File: src/rtl/tlc_pkg.sv
// Shared types for the timed traffic-light controller: state encoding, lamp vector, lamp decode.
package tlc_pkg;

    typedef enum logic [2:0] {
        HG     = 3'd0,
        HY     = 3'd1,
        AR_HF  = 3'd2,
        FG     = 3'd3,
        FY     = 3'd4,
        AR_FH  = 3'd5,
        AR_EMG = 3'd6,
        FLASH  = 3'd7
    } state_t;

    typedef struct packed {
        logic HR;
        logic HY;
        logic HG;
        logic FR;
        logic FY;
        logic FG;
    } lamp_t;

    // Steady lamp pattern per state; FLASH gives its lit phase, the top blanks the dark phase.
    function automatic lamp_t lamp_of(state_t s);
        lamp_t l;
        l = '0;
        case (s)
            HG:      begin l.HG = 1'b1; l.FR = 1'b1; end
            HY:      begin l.HY = 1'b1; l.FR = 1'b1; end
            FG:      begin l.HR = 1'b1; l.FG = 1'b1; end
            FY:      begin l.HR = 1'b1; l.FY = 1'b1; end
            FLASH:   begin l.HY = 1'b1; l.FR = 1'b1; end
            default: begin l.HR = 1'b1; l.FR = 1'b1; end
        endcase
        return l;
    endfunction

endpackage

File: src/rtl/traffic_ctrl_timed_if.sv
// Sensor/emergency inputs and lamp/status outputs of the intersection controller.
// Optional Flash input exists only when TLC_FLASH_EN is defined.
interface traffic_ctrl_timed_if #(
    parameter int unsigned CNT_W = 8
);
    logic             C;
    logic             Emergency;
`ifdef TLC_FLASH_EN
    logic             Flash;
`endif
    logic             HR;
    logic             HY;
    logic             HG;
    logic             FR;
    logic             FY;
    logic             FG;
    logic             ST;
    logic [CNT_W-1:0] dwell;

    modport master (
        output C, Emergency,
`ifdef TLC_FLASH_EN
        output Flash,
`endif
        input  HR, HY, HG, FR, FY, FG, ST, dwell
    );

    modport slave (
        input  C, Emergency,
`ifdef TLC_FLASH_EN
        input  Flash,
`endif
        output HR, HY, HG, FR, FY, FG, ST, dwell
    );
endinterface

File: src/rtl/tlc_dwell_timer.sv
// Saturating dwell counter: clear forces zero, hold freezes, otherwise counts up to all-ones.
module tlc_dwell_timer #(
    parameter int unsigned CNT_W = 8
) (
    input  logic             Clk,
    input  logic             reset,
    input  logic             clear,
    input  logic             hold,
    output logic [CNT_W-1:0] dwell
);
    localparam logic [CNT_W-1:0] DWELL_MAX = '1;

    always_ff @(posedge Clk) begin
        if (!reset || clear) begin
            dwell <= '0;
        end else if (!hold && (dwell != DWELL_MAX)) begin
            dwell <= dwell + CNT_W'(1);
        end
    end
endmodule

File: src/rtl/traffic_ctrl_timed.sv
// Highway/farm-road controller with internal dwell timer, all-red clearance and emergency preemption.
// Define TLC_FLASH_EN to add the Flash input and the flashing-yellow/red FLASH state.
module traffic_ctrl_timed
    import tlc_pkg::*;
#(
    parameter int unsigned CNT_W    = 8,
    parameter int unsigned T_HG_MIN = 10,
    parameter int unsigned T_FG_MAX = 6,
    parameter int unsigned T_YELLOW = 3,
    parameter int unsigned T_ALLRED = 2
) (
    input logic                  Clk,
    input logic                  reset,
    traffic_ctrl_timed_if.slave  bus
);
    localparam logic [CNT_W-1:0] HG_MIN_M1 = CNT_W'(T_HG_MIN - 1);
    localparam logic [CNT_W-1:0] FG_MAX_M1 = CNT_W'(T_FG_MAX - 1);
    localparam logic [CNT_W-1:0] YEL_M1    = CNT_W'(T_YELLOW - 1);
    localparam logic [CNT_W-1:0] AR_M1     = CNT_W'(T_ALLRED - 1);

    state_t           state;
    state_t           state_n;
    logic             emg_pend;
    logic             emg_pend_n;
    logic             emg;
    logic             change;
    logic             st;
    lamp_t            lamp;
    lamp_t            lamp_n;
    logic [CNT_W-1:0] dwell;
    logic             tmr_clear;
    logic             tmr_hold;

    assign emg    = emg_pend | bus.Emergency;
    assign change = (state_n != state);

    // AR_EMG keeps its release count at zero for as long as Emergency is asserted.
    assign tmr_hold  = (state == AR_EMG) && bus.Emergency;
    assign tmr_clear = change || (tmr_hold && (dwell != '0));

    tlc_dwell_timer #(.CNT_W(CNT_W)) u_dwell (
        .Clk   (Clk),
        .reset (reset),
        .clear (tmr_clear),
        .hold  (tmr_hold),
        .dwell (dwell)
    );

    always_comb begin
        state_n    = state;
        emg_pend_n = emg_pend;
        unique case (state)
            HG: begin
                if (emg)                                     state_n = HY;
`ifdef TLC_FLASH_EN
                else if (bus.Flash)                          state_n = FLASH;
`endif
                else if (bus.C && (dwell >= HG_MIN_M1))      state_n = HY;
            end
            HY:     if (dwell == YEL_M1) state_n = emg ? AR_EMG : AR_HF;
            AR_HF:  if (dwell == AR_M1)  state_n = emg ? AR_EMG : FG;
            FG:     if (emg || !bus.C || (dwell == FG_MAX_M1)) state_n = FY;
            FY:     if (dwell == YEL_M1) state_n = emg ? AR_EMG : AR_FH;
            AR_FH:  if (dwell == AR_M1)  state_n = emg ? AR_EMG : HG;
            AR_EMG: if (!bus.Emergency && (dwell == AR_M1)) state_n = HG;
`ifdef TLC_FLASH_EN
            FLASH: begin
                if (bus.Emergency)   state_n = AR_EMG;
                else if (!bus.Flash) state_n = AR_FH;
            end
`endif
            default: state_n = HG;
        endcase
        // A request is consumed on entry to AR_EMG and cannot re-arm while being serviced.
        emg_pend_n = ((state == AR_EMG) || (state_n == AR_EMG)) ? 1'b0 : emg;
    end

`ifdef TLC_FLASH_EN
    logic [CNT_W-1:0] fcnt;
    logic [CNT_W-1:0] fcnt_n;
    logic             flash_on;
    logic             flash_on_n;

    // Blink phase for FLASH: lit on entry, toggles every T_YELLOW cycles.
    always_comb begin
        fcnt_n     = fcnt;
        flash_on_n = flash_on;
        if (state_n == FLASH) begin
            if (state != FLASH) begin
                fcnt_n     = '0;
                flash_on_n = 1'b1;
            end else if (fcnt == YEL_M1) begin
                fcnt_n     = '0;
                flash_on_n = !flash_on;
            end else begin
                fcnt_n = fcnt + CNT_W'(1);
            end
        end
    end

    always_ff @(posedge Clk) begin
        if (!reset) begin
            fcnt     <= '0;
            flash_on <= 1'b1;
        end else begin
            fcnt     <= fcnt_n;
            flash_on <= flash_on_n;
        end
    end

    always_comb begin
        lamp_n = lamp_of(state_n);
        if ((state_n == FLASH) && !flash_on_n) lamp_n = '0;
    end
`else
    always_comb begin
        lamp_n = lamp_of(state_n);
    end
`endif

    always_ff @(posedge Clk) begin
        if (!reset) begin
            state    <= HG;
            emg_pend <= 1'b0;
            st       <= 1'b1;
            lamp     <= lamp_of(HG);
        end else begin
            state    <= state_n;
            emg_pend <= emg_pend_n;
            st       <= change;
            lamp     <= lamp_n;
        end
    end

    assign bus.HR    = lamp.HR;
    assign bus.HY    = lamp.HY;
    assign bus.HG    = lamp.HG;
    assign bus.FR    = lamp.FR;
    assign bus.FY    = lamp.FY;
    assign bus.FG    = lamp.FG;
    assign bus.ST    = st;
    assign bus.dwell = dwell;

    // Every non-flash state lights exactly one lamp per road.
    lamp_onehot: assert property (@(posedge Clk) disable iff (!reset)
        (state == FLASH) ||
        ($onehot({lamp.HR, lamp.HY, lamp.HG}) && $onehot({lamp.FR, lamp.FY, lamp.FG})));
endmodule

File: src/flat_wrapper.sv
// flat-port wrapper written by rule: the top's interface ports become plain ports
module traffic_ctrl_timed_flat import tlc_pkg::*;
#(
    parameter int unsigned CNT_W    = 8,
    parameter int unsigned T_HG_MIN = 10,
    parameter int unsigned T_FG_MAX = 6,
    parameter int unsigned T_YELLOW = 3,
    parameter int unsigned T_ALLRED = 2
)
  (Clk, reset, bus_C, bus_Emergency, bus_HR, bus_HY, bus_HG, bus_FR, bus_FY, bus_FG, bus_ST, bus_dwell);
  traffic_ctrl_timed_if #(.CNT_W(CNT_W)) bus_i ();
  input logic Clk;
  input logic reset;
  input wire logic [$bits(bus_i.C)-1:0] bus_C;
  input wire logic [$bits(bus_i.Emergency)-1:0] bus_Emergency;
  output wire logic [$bits(bus_i.HR)-1:0] bus_HR;
  output wire logic [$bits(bus_i.HY)-1:0] bus_HY;
  output wire logic [$bits(bus_i.HG)-1:0] bus_HG;
  output wire logic [$bits(bus_i.FR)-1:0] bus_FR;
  output wire logic [$bits(bus_i.FY)-1:0] bus_FY;
  output wire logic [$bits(bus_i.FG)-1:0] bus_FG;
  output wire logic [$bits(bus_i.ST)-1:0] bus_ST;
  output wire logic [$bits(bus_i.dwell)-1:0] bus_dwell;
  assign bus_i.C = bus_C;
  assign bus_i.Emergency = bus_Emergency;
  assign bus_HR = bus_i.HR;
  assign bus_HY = bus_i.HY;
  assign bus_HG = bus_i.HG;
  assign bus_FR = bus_i.FR;
  assign bus_FY = bus_i.FY;
  assign bus_FG = bus_i.FG;
  assign bus_ST = bus_i.ST;
  assign bus_dwell = bus_i.dwell;
  traffic_ctrl_timed #(.CNT_W(CNT_W), .T_HG_MIN(T_HG_MIN), .T_FG_MAX(T_FG_MAX), .T_YELLOW(T_YELLOW), .T_ALLRED(T_ALLRED)) u_core (.Clk(Clk), .reset(reset), .bus(bus_i));
endmodule
File: config.mk
export PLATFORM = asap7
export DESIGN_NAME = traffic_ctrl_timed_flat
export DESIGN_NICKNAME = d
export VERILOG_FILES = /design/src/rtl/tlc_pkg.sv /design/src/rtl/traffic_ctrl_timed_if.sv /design/src/rtl/tlc_dwell_timer.sv /design/src/rtl/traffic_ctrl_timed.sv /design/src/flat_wrapper.sv
export SDC_FILE = /design/constraint.sdc
export NUM_CORES = 1
export LEC_CHECK = 0
export BUFFER_PORTS_ARGS = -buffer_cell BUFx2_ASAP7_75t_R
export CORE_MARGIN = 1
export CORE_UTILIZATION = 50
export CORNER = BC
export CTS_CLUSTER_SIZE = 8
export DETAILED_ROUTE_END_ITERATION = 12
export GPL_ROUTABILITY_DRIVEN = 0
export GPL_TIMING_DRIVEN = 0
export PLACE_DENSITY = 0.72
export SLEW_MARGIN = 20
export SYNTH_ARGS = -nofsm -noshare
export SYNTH_HDL_FRONTEND = slang
export SYNTH_SLANG_ARGS = --single-unit
File: constraint.sdc
# times in ps, capacitances in fF
create_clock -name Clk -period 720 [get_ports Clk]
set_input_delay 72 -clock Clk [delete_from_list [all_inputs] [get_ports Clk]]
set_output_delay 72 -clock Clk [all_outputs]
set_load 1 [all_outputs]
Word level (Yosys, flattened, before mapping)
Cells that the tools add are included.

word-level totals
  register bits after elaboration = 19
  bits of input ports = 4
  output and inout bits = 15
  logic and storage cells = 70

cells by class
  add/sub/neg operators = 1
  order comparisons = 1
  equality and inequality tests = 16
  muxes and demuxes = 19
  bitwise operators = 2
  reduce and logical (&&, ||, !) cells = 21

operator list
  cell                                                               number
  2-to-1 mux 3 bit                                                   11
  one-hot mux 3 bit (7 select lines)                                 1
  equality test 3 bit, second input constant                         6
  equality test 3 x 2 -> 1 bit, second input constant                3
  adder 8 x 1 -> 8 bit, second input constant                        1
  equality test 8 x 1 -> 1 bit, second input constant                1
  equality test 8 x 2 -> 1 bit, second input constant                1
  equality test 8 x 3 -> 1 bit, second input constant                1
  greater-or-equal comparator 8 x 4 -> 1 bit, second input constant  1
  inequality test 8 bit, second input constant                       1
  nonzero test 8 bit                                                 1
  equality test 3 x 1 -> 1 bit, second input constant                2
  logical NOT 3 bit                                                  2
  2-to-1 mux 1 bit                                                   6
  OR reduction 2 bit                                                 3
  logical AND 1 bit                                                  5
  logical OR 1 bit                                                   5
  logical NOT 1 bit                                                  4
  inequality test 3 bit                                              1
  OR reduction 3 bit                                                 1
  2-to-1 mux 2 bit                                                   1
  NOT 1 bit                                                          1
  OR 1 bit                                                           1

Longest topological paths before layout
Gate-level depths: netlist of the first run.

  depth in word-level cells = 8
  depth in mapped cells = 9
  mapped depth without buffers = 7

By module
Synthesis of the first run repeated with hierarchy kept, for this count alone.

second synthesis, totals
  cells, all modules = 146
  area total of the unflattened synthesis = 17.015 µm²

by module, submodules not included
  module              times used  cells each  area an instance (µm²)  seq. area each (µm²)
  traffic_ctrl_timed  1           96          11.066                  3.208
  tlc_dwell_timer     1           50          5.949                   2.333

Worst setup path before layout of the first run
No wires, ideal clock.

  path type = register to register
  from = reg u_core.u_dwell.dwell[6]
  to = reg u_core.st (netlist: u_core.bus.ST)
  library setup time = 13.5 ps
  data arrival time = 249.4 ps
  required time = 706.5 ps
  path slack = 457.2 ps
  cell stages (with the launch flop) = 9
  path buffers = 1
  period minus slack after synthesis = 262.8 ps
  path through = DFFHQNx1 AND4x2 AND5x2 NOR3x2 OR4x2 XNOR2x1 OA211x2 BUFx6f NAND3x1

on the way
  word-level cells in the longest chain between the ends = 6
  elaborated cells between the ends (all ways) = 17
  those cells by class = order compare (1); eq/ne (4); mux (9); reduce/logical (3)

ends and longest elaborated chain
  element                                     line                       text
  start: declaration                          tlc_dwell_timer.sv:9       output logic [CNT_W-1:0] dwell
  start signal: assignment                    tlc_dwell_timer.sv:17      dwell <= dwell + CNT_W'(1);
  greater-or-equal comparator 8 x 4 -> 1 bit  traffic_ctrl_timed.sv:58   else if (bus.C && (dwell >= HG_MIN_M1)) state_n = HY;
  logical AND 1 bit                           traffic_ctrl_timed.sv:58
  2-to-1 mux 3 bit                            traffic_ctrl_timed.sv:58
  2-to-1 mux 3 bit                            traffic_ctrl_timed.sv:54   if (emg) state_n = HY;
  one-hot mux 3 bit (7 select lines) *        traffic_ctrl_timed.sv:52   unique case (state)
  inequality test 3 bit *                     traffic_ctrl_timed.sv:35   assign change = (state_n != state);
  end signal: assignment                      traffic_ctrl_timed.sv:130  st <= change;
  end: declaration                            traffic_ctrl_timed.sv:27   logic st;

Every way passes the cells marked *; elsewhere a longest branch is shown, timed or not.
A chain may end at the register's enable or synchronous reset.

Worst setup path after layout of the first run
Same ends and word-level chain as after synthesis.

==> results of run 1 <==
[layout by cell type, fill, tap and decap left out]
cell / instances
NAND2x1: 7
BUFx3: 2
BUFx6f: 1
DFFHQNx1: 19
AND2x2: 6
AOI21x1: 4
BUFx2: 25
XNOR2x1: 1
AND4x2: 5
NOR3x2: 1
AND5x2: 4
NAND3x1: 1
OR2x2: 3
NOR2x1: 4
AO31x2: 1
AND3x1: 16
OR5x1: 1
INVx1: 24
OA31x2: 2
AO21x1: 3
OAI21x1: 3
AND5x1: 3
INVx2: 1
AO32x1: 2
XNOR2x2: 4
OR4x1: 4
OA21x2: 4
NOR2x2: 1
OA211x2: 3
BUFx12: 1
OR4x2: 1
OR3x1: 8
[power breakdown]
group          switching, uW  internal (uW)  total [uW]
combinational           24.3           20.9        45.2
clock                   12.9           15.0        28.0
sequential              1.92           45.9        47.8
total                   39.2           81.8         121
[registers in the layout (all words and copies together), names as in the netlist]
name	flops
u_core.bus.FY	1
u_core.bus.HR	1
u_core.bus.HG	1
u_core.state	3
u_core.bus.FG	1
u_core.u_dwell.dwell	8
u_core.bus.HY	1
u_core.bus.ST	1
u_core.bus.FR	1
u_core.emg_pend	1
[critical path, stage by stage (launching register included)]
cell,delay [ps]
DFFHQNx1,56
AND4x2,42
AND5x2,35
NOR3x2,17
OR4x2,41
XNOR2x1,18
OA211x2,29
BUFx6f,17
NAND3x1,12
[routing by layer]
metal	GRT usage (%)	routed length (um)
M6	0	0
M3	12.91	160
M4	2.388	24
M2	13.33	113
M7	0	0
M5	1.646	9
[path summary, 6_finish.rpt]
kind	to	slack [ps]	cells past startpoint
setup / recovery	u_core.bus.ST	437	8
hold / removal	u_core.bus.HG	48	2
setup reg to reg	u_core.bus.ST	437	8
hold reg to reg	u_core.u_dwell.dwell[7]	53	2
[cell usage after synthesis, drive strengths merged]
| library cell | number | area share, % |
|---|---|---|
| OR3 | 8 | 3.9 |
| AND3 | 16 | 7.7 |
| AND5 | 7 | 8.4 |
| OR5 | 1 | 0.65 |
| XNOR2 | 5 | 4.5 |
| NOR2 | 5 | 2.7 |
| OAI21 | 3 | 1.9 |
| AO31 | 1 | 1.3 |
| INV | 25 | 6.1 |
| NAND3 | 1 | 0.89 |
| AND4 | 5 | 3.2 |
| OR2 | 3 | 1.5 |
| OA21 | 4 | 2.3 |
| BUF | 8 | 3.8 |
| AO21 | 3 | 1.5 |
| DFFHQN | 19 | 31 |
| NAND2 | 7 | 3.4 |
| NOR3 | 1 | 1.6 |
| AO32 | 2 | 1.3 |
| AOI21 | 4 | 2.6 |
| OA31 | 2 | 2.4 |
| OR4 | 5 | 2.9 |
| OA211 | 3 | 1.9 |
| AND2 | 6 | 2.9 |
[per-stage QoR]
step | setup slack, ps | power [uW] | hold WS (ps) | utilization (%) | instance area (sq um)
2_1_floorplan | 457.2 | 87.78 | 49.63 | - | 18.08
3_3_place_gp | 442.9 | 94.55 | 51.19 | 61.00 | 20.54
3_5_place_dp | 442.1 | 94.64 | 51.93 | 61.00 | 20.54
4_1_cts | 438.8 | 121.5 | 48.65 | 62.34 | 21.00
5_1_grt | 429.7 | 124.9 | 48.26 | 62.34 | 21.00
6_report | 436.8 | 120.9 | 48.16 | 62.34 | 21.00
[area by class of cell]
type,count,area (sq um)
plain buffers,8,0.6853
clock buffers,4,0.4520
fillers,201,12.68
inverters,25,1.108
multi-input cells,92,10.75
flip-flops and latches,19,5.540
well taps,42,1.225
repair buffers,17,1.239
[logic make-up (layout without fill, tap and decap cells)]
family | count (synthesis) | count (layout) | synth area share [%]
flip-flops | 19 | 19 | 30.65
AO/OA/AOI/OAI | 22 | 22 | 15.16
buffers and inverters | 33 | 54 | 9.919
XOR/XNOR | 5 | 5 | 4.516
AND/OR/NAND/NOR | 65 | 65 | 39.76
==> impl_metrics.json, run 1 <==
{
  "synth_sequential_area_ratio_pct": 30.65,
  "critPathMaxFanout": 9,
  "synthesis.area_sq_um": 18.08,
  "hold_buffers": 0,
  "final_worst_path_period_need_ps": 283.2,
  "report.final.setup_viol": 0,
  "layout.nets": 170,
  "timing_max_transition_violations_final": 0,
  "clk_transition_reported_paths_ps": 26,
  "worst_skew_pair.late_latency_ps": 35,
  "period_share_pct": 39.34,
  "run_status": "finished, final reports clean",
  "postCtsSetupBuffers": 0,
  "drt_wl_total_um": 307,
  "arrival_time_of_data_at_the_critical_path_endpoint_ps": 305,
  "detail_route.wl_per_cell_um": 1.483,
  "htreeDepth": 1,
  "cellLeakagePower_uw": 0.01360,
  "timing.max_cap.violations": 0,
  "setup.worst_path.class": "reg2reg",
  "min_path_type": "in2reg",
  "antenna_violating_nets_left": 0,
  "worst_ir_drop_vdd_mv": 1.230,
  "tritoncts": "done",
  "end_kind": "register",
  "tritoncts_num_sinks": 19,
  "worst_r2r_startpoint": "u_core.u_dwell.dwell[6]",
  "placed_insts": 203,
  "worst_slew_slack_as_a_fraction_of_its_limit_pct": 85.38,
  "first_pass_grt_wire_length_um": 540,
  "power-per-cell-area_nw_per_um2": 5760,
  "average_cell_area_after_synthesis_sq_um": 0.1255,
  "dpl.hpwl_um": 234.4,
  "syn_nets": 148,
  "fmaxAchievable_mhz": 3531,
  "grt_max_degree": 12,
  "fp-row-count": 21,
  "dieHeight_um": 8.013,
  "number_of_vias_per_cell_after_detailed_routing": 6.319,
  "drive_gt1_share_pct": 39.39,
  "dr.first_iter.drc_count": 6,
  "ios": 19,
  "die-area_sq_um": 64.21,
  "fp.coreArea_sq_um": 33.68,
  "syn2layout_area_growth_pct": 16.13,
  "drt_first_pass_iters": 2,
  "startpoint_kind_of_the_worst_setup_timing_path": "register",
  "initial_utilization_pct": 53.68,
  "clk_root_buffer_cell": "BUFx2",
  "detail_route.drc_violations": 0,
  "cells_after_synthesis": 144,
  "hold_violations": 0,
  "antennaDiodeCount": 0,
  "io_buffers": 17,
  "post_cts_resize_count": 0,
  "layoutNonFillerInstCount": 207,
  "synth.distinct_cells": 31,
  "die_w_um": 8.013,
  "yosys_register_bits": 19,
  "yosys_warnings": 1,
  "data_required_critical_path_ps": 742,
  "cts_bufs_inserted": 3,
  "grt_use_total_pct": 6.234,
  "tightest_slew_ps": 46.78,
  "grt_setup_unrepaired": "false",
  "cp-startpoint": "u_core.u_dwell.dwell[6]",
  "routed-via-count": 1308,
  "ctsLongestPathBuffers": 2,
  "fin_tns_setup_ps": 0,
  "globalRoute.totalOverflow": 0,
  "hold_start": "reset",
  "number_of_global_route_vias_before_repair": 1267,
  "skew_ps": 3.245
}
No activity file was read; power rests on OpenSTA's default activity.
==> run 2, diff against run 1 <==
Settings changed: PLACE_DENSITY 0.72 to 0.75.
Clock period 720 ps to 231 ps, I/O delays scaled along.
==> impl_metrics.json, run 2 (same netlist as run 1, synthesis figures left out) <==
{
  "syn2layout_area_growth_pct": 30.81,
  "drive_gt1_share_pct": 49.73,
  "number_of_global_route_vias_before_repair": 1360,
  "skew_ps": 2.672,
  "setup_slack_ps": -9.459,
  "final.hold.worst_slack_ps": 11.01,
  "largest_register_ff_count": 8,
  "detail_route.wl_per_cell_um": 1.529,
  "dieHeight_um": 8.013,
  "fp.coreArea_sq_um": 33.68,
  "wl_m3_um": 184,
  "initial_utilization_pct": 53.68,
  "dr.first_iter.drc_count": 42,
  "tritoncts": "done",
  "critPathMaxFanout": 9,
  "mostFrequentLayoutCell": "BUFx2",
  "cellLeakagePower_uw": 0.01783,
  "startpoint_kind_of_the_worst_setup_timing_path": "register",
  "timing.critical_path.cells": "AND4x2 -> BUFx6f -> AND3x4 -> AO21x1 -> OR3x1 -> OR2x2 -> OA211x2 -> BUFx6f -> AND4x2",
  "critical-path-slowest-cell": "DFFHQNx2",
  "clk_root_buffer_cell": "BUFx2",
  "setup.worst_path.class": "reg2reg",
  "clk_transition_reported_paths_ps": 25,
  "final-seq-area_sq_um": 5.570,
  "worst_ir_drop_vdd_mv": 5.426,
  "fp-row-count": 21,
  "drt_wl_total_um": 347,
  "report.final.setup_viol": 8,
  "ios": 19,
  "power-per-cell-area_nw_per_um2": 17110,
  "worst_r2r_startpoint": "u_core.u_dwell.dwell[6]",
  "most-common-layout-cells": "BUFx2, INVx1, DFFHQNx1",
  "min_path_type": "in2reg",
  "dpl.hpwl_um": 246.4,
  "number_of_vias_per_cell_after_detailed_routing": 6.273,
  "fmaxAchievable_mhz": 4159,
  "hold_start": "reset",
  "io_buffers": 17,
  "run_status": "finished, violations left",
  "die-area_sq_um": 64.21,
  "detailedPlace.worstSlack_ps": -33.54,
  "end_kind": "register",
  "routed-via-count": 1424,
  "cts_bufs_inserted": 3,
  "ctsLongestPathBuffers": 2,
  "first_pass_grt_wire_length_um": 584,
  "final_worst_path_period_need_ps": 240.5,
  "wirelength_m2_um": 125,
  "drt_first_pass_iters": 2,
  "timing_max_transition_violations_final": 0,
  "registers.top_by_ff_count": "u_core.u_dwell.dwell",
  "layout.nets": 190,
  "worst_slew_slack_as_a_fraction_of_its_limit_pct": 89.16,
  "data_required_critical_path_ps": 258,
  "antennaDiodeCount": 0,
  "fillers": 172,
  "timing.max_cap.violations": 0,
  "cp-startpoint": "u_core.u_dwell.dwell[6]",
  "hold_violations": 0,
  "arrival_time_of_data_at_the_critical_path_endpoint_ps": 267,
  "failed_checks": "setup timing",
  "largestRegisters": "u_core.u_dwell.dwell: 8 flops, u_core.state: 3 flops",
  "detail_route.drc_violations": 0,
  "grt_setup_unrepaired": "true",
  "grt_max_degree": 12,
  "crit_path_max_incr_delay_ps": 45,
  "htreeDepth": 1,
  "multi_input_comb_area_sq_um": 11.23,
  "grt_use_total_pct": 6.729,
  "worst_skew_pair.late_latency_ps": 34,
  "antenna_violating_nets_left": 0,
  "tightest_slew_ps": 34.69,
  "tritoncts_num_sinks": 19,
  "globalRoute.totalOverflow": 0,
  "die_w_um": 8.013,
  "period_share_pct": 104.1,
  "routed-wl-m4_um": 26
}
## run 2: path summary, 6_finish.rpt
check	end	slack (ps)	depth (start not counted)
min reg2reg	u_core.u_dwell.dwell[7]	60	3
max	u_core.u_dwell.dwell[1]	-9	9
max reg2reg	u_core.u_dwell.dwell[1]	-9	9
min	u_core.bus.ST	11	3
## run 2: layer usage
metal,vias up,global-route usage [%],share of wire (%)
M1,579,-,-
M7,-,0,0
M2,753,13.70,36
M3,80,14.72,53
M4,12,2.451,7.5
M5,0,1.646,2.9
M6,0,0,0
## run 2: where the power goes
group	switching (uW)	leakage, uW	internal [uW]
Sequential	6.66	0.00310	143
Combinational	83.1	0.0144	85.3
Clock	39.5	0.000359	46.8
## run 2: cell type report
type	instances	share of cell area, %
Clock buffer	4	1.911
Tap cell	42	5.179
Multi-Input combinational cell	93	47.47
Sequential cell	19	23.55
Buffer	8	3.884
Inverter	25	4.871
Timing Repair Buffer	36	13.13
## run 2: worst max-delay path, delay by kind of cell (launching register included)
kind | cells | cell delay [ps]
DFF | 1 | 45
and+or+nand+nor | 5 | 117
AOI/OAI and AO/OA | 2 | 35
buffers and inverters | 2 | 32
## run 2: per-stage QoR
| stage | cells | setup TNS (ps) | cell area, sq um | utilization, % | power [uW] |
|---|---|---|---|---|---|
| 2_1_floorplan | 144 | -167.0 | 18.27 | - | 276.5 |
| 4_1_cts | 221 | -58.41 | 23.15 | 68.74 | 397.4 |
| 3_3_place_gp | 203 | -275.1 | 20.73 | 61.56 | 297.4 |
| 5_1_grt | 227 | -116.8 | 23.65 | 70.22 | 416.1 |
| 6_report | 227 | -68.75 | 23.65 | 70.22 | 404.6 |
| 3_5_place_dp | 203 | -283.0 | 20.73 | 61.56 | 299.5 |
## run 2: what timing repair did
item,CTS,global route
hold buffers,0,2
cloned,1,0
endpoints found under the setup margin,9,9
pin swaps,7,4
resized for setup,15,0
endpoints found under the hold margin,0,1
setup buffers,13,4
==> run 3, diff against run 2 <==
==> constraint.sdc (replaced) <==
# times in ps, capacitances in fF
create_clock -name Clk -period 231 [get_ports Clk]
set_input_delay 0 -clock Clk [delete_from_list [all_inputs] [get_ports Clk]]
set_output_delay 0 -clock Clk [all_outputs]
set_load 1 [all_outputs]
==> impl_metrics.json, run 3 (same netlist as run 1, synthesis figures left out) <==
{
  "die_w_um": 8.013,
  "end_kind": "register",
  "setup_slack_ps": -9.819,
  "timing.hold.worst_path_depth": 4,
  "hold_start": "reset",
  "clk_transition_reported_paths_ps": 26,
  "combinationalPowerShare_pct": 41.6,
  "wirelength_m2_um": 127,
  "power.clock.fraction_pct": 21.4,
  "final_worst_path_period_need_ps": 240.8,
  "drt_wl_total_um": 346,
  "antennaDiodeCount": 0,
  "drive_gt1_share_pct": 50.00,
  "tritoncts": "done",
  "clk_root_buffer_cell": "BUFx2",
  "rr_endpoint": "u_core.u_dwell.dwell[1]",
  "ios": 19,
  "largest_register_ff_count": 8,
  "fp-row-count": 21,
  "fp.coreArea_sq_um": 33.68,
  "routed-via-count": 1411,
  "registers.top_by_ff_count": "u_core.u_dwell.dwell",
  "dpl_cell_area_sq_um": 20.73,
  "detail_route.wl_per_cell_um": 1.518,
  "worst_ir_drop_vdd_mv": 5.434,
  "dr.first_iter.drc_count": 26,
  "tightest_slew_ps": 33.72,
  "power-per-cell-area_nw_per_um2": 17090,
  "largestRegisters": "u_core.u_dwell.dwell: 8 flops, u_core.state: 3 flops",
  "worstRegToRegCells": 9,
  "die-area_sq_um": 64.21,
  "timing.max_cap.violations": 0,
  "failed_checks": "setup timing",
  "mostFrequentLayoutCell": "BUFx2",
  "drt_first_pass_iters": 2,
  "grt_use_total_pct": 6.772,
  "final_area_sq_um": 23.72,
  "antenna_violating_nets_left": 0,
  "setup.worst_path.class": "reg2reg",
  "run_status": "finished, violations left",
  "report.final.setup_viol": 8,
  "hold_violations": 0,
  "critPathMaxFanout": 9,
  "number_of_vias_per_cell_after_detailed_routing": 6.189,
  "cellLeakagePower_uw": 0.01787,
  "most-common-layout-cells": "BUFx2, INVx1, DFFHQNx1",
  "grt_max_degree": 12,
  "number_of_global_route_vias_before_repair": 1377,
  "initial_utilization_pct": 53.68,
  "dieHeight_um": 8.013,
  "fin_tns_setup_ps": -71.22,
  "fmaxAchievable_mhz": 4153,
  "min_path_type": "in2reg",
  "timing_max_transition_violations_final": 0,
  "hold_end": "u_core.state[0]",
  "highest-signal-layer": "M5",
  "power.share.switching_pct": 32.01,
  "first_pass_grt_wire_length_um": 590,
  "htreeDepth": 1,
  "cp-startpoint": "u_core.u_dwell.dwell[6]",
  "rrSetupSlack_ps": -10,
  "worst_skew_pair.late_latency_ps": 35,
  "ctsLongestPathBuffers": 2,
  "worst_r2r_startpoint": "u_core.u_dwell.dwell[6]",
  "io_buffers": 17,
  "p_switching_uw": 129.8,
  "arrival_time_of_data_at_the_critical_path_endpoint_ps": 268,
  "wl_m3_um": 182,
  "finalCoreUtilization_pct": 70.43,
  "syn2layout_area_growth_pct": 31.21,
  "cell_internal_pwr_uw": 275.7,
  "multi_input_comb_area_sq_um": 11.23,
  "data_required_critical_path_ps": 258,
  "detail_route.drc_violations": 0,
  "tritoncts_num_sinks": 19,
  "sequentialPowerShare_pct": 37.0,
  "final-seq-area_sq_um": 5.570,
  "worst_slew_slack_as_a_fraction_of_its_limit_pct": 89.46,
  "routed-wl-m4_um": 24,
  "period_share_pct": 104.3,
  "cts_bufs_inserted": 3,
  "startpoint_kind_of_the_worst_setup_timing_path": "register",
  "skew_ps": 3.185,
  "globalRoute.totalOverflow": 0,
  "layout.nets": 191,
  "grt_setup_unrepaired": "true",
  "dpl.hpwl_um": 246.4,
  "fillers": 170
}
[run 3: power by group through the flow]
stage	Combinational, uW	Clock [uW]	Sequential, uW
floorplan	123	0	153
global placement	143	0	154
detailed placement	145	0	154
CTS	162	87.1	150
global route	175	90.7	150
finish	169	86.8	150
[run 3: worst max-delay path: stages, from the launching register on]
cell and delay [ps]:
DFFHQNx2 45, AND4x2 32, BUFx6f 17, AND3x4 20, AO21x1 14, OR3x1 18
OR2x2 22, OA211x2 21, BUFx6f 15, AND4x2 25
[run 3: final cells by class]
type	instances	area share, %
multi-input combinational	93	47.33
sequential	19	23.48
timing repair buffer	37	13.40
tap	42	5.163
inverter	25	4.856
buffer	8	3.872
clock buffer	4	1.905
[run 3: worst max-delay path by stage]
stage / end / slack [ps]
after floorplan: u_core.u_dwell.dwell[0] / -20
after CTS: u_core.u_dwell.dwell[0] / -8
after global placement: u_core.u_dwell.dwell[2] / -33
final: u_core.u_dwell.dwell[1] / -10
after detailed placement: u_core.u_dwell.dwell[0] / -34
after global routing: u_core.u_dwell.dwell[0] / -15
[run 3: stage by stage]
stage	hold slack (ps)	setup WS, ps	total power, uW	cells
floorplan	13.22	-19.65	276.5	144
global placement	15.88	-32.78	297.4	203
detailed placement	16.37	-33.54	299.5	203
CTS	9.845	-8.271	398.5	224
global route	10.30	-15.00	416.3	228
finish	9.702	-9.819	405.5	228
[run 3: layer usage]
layer  GRT usage (%)  vias to the layer above
M4             2.451                       17
M3             14.86                       63
M1                 -                      581
M6                 0                        0
M7                 0                        -
M5             1.646                        0
M2             13.75                      750
[run 3: what timing repair did]
item	CTS	global route
pin swaps	7	4
hold buffers	3	0
gates resized for setup	15	0
setup buffers	13	4
hold endpoints to repair	8	0
setup endpoints to repair	9	9
gates cloned	1	0
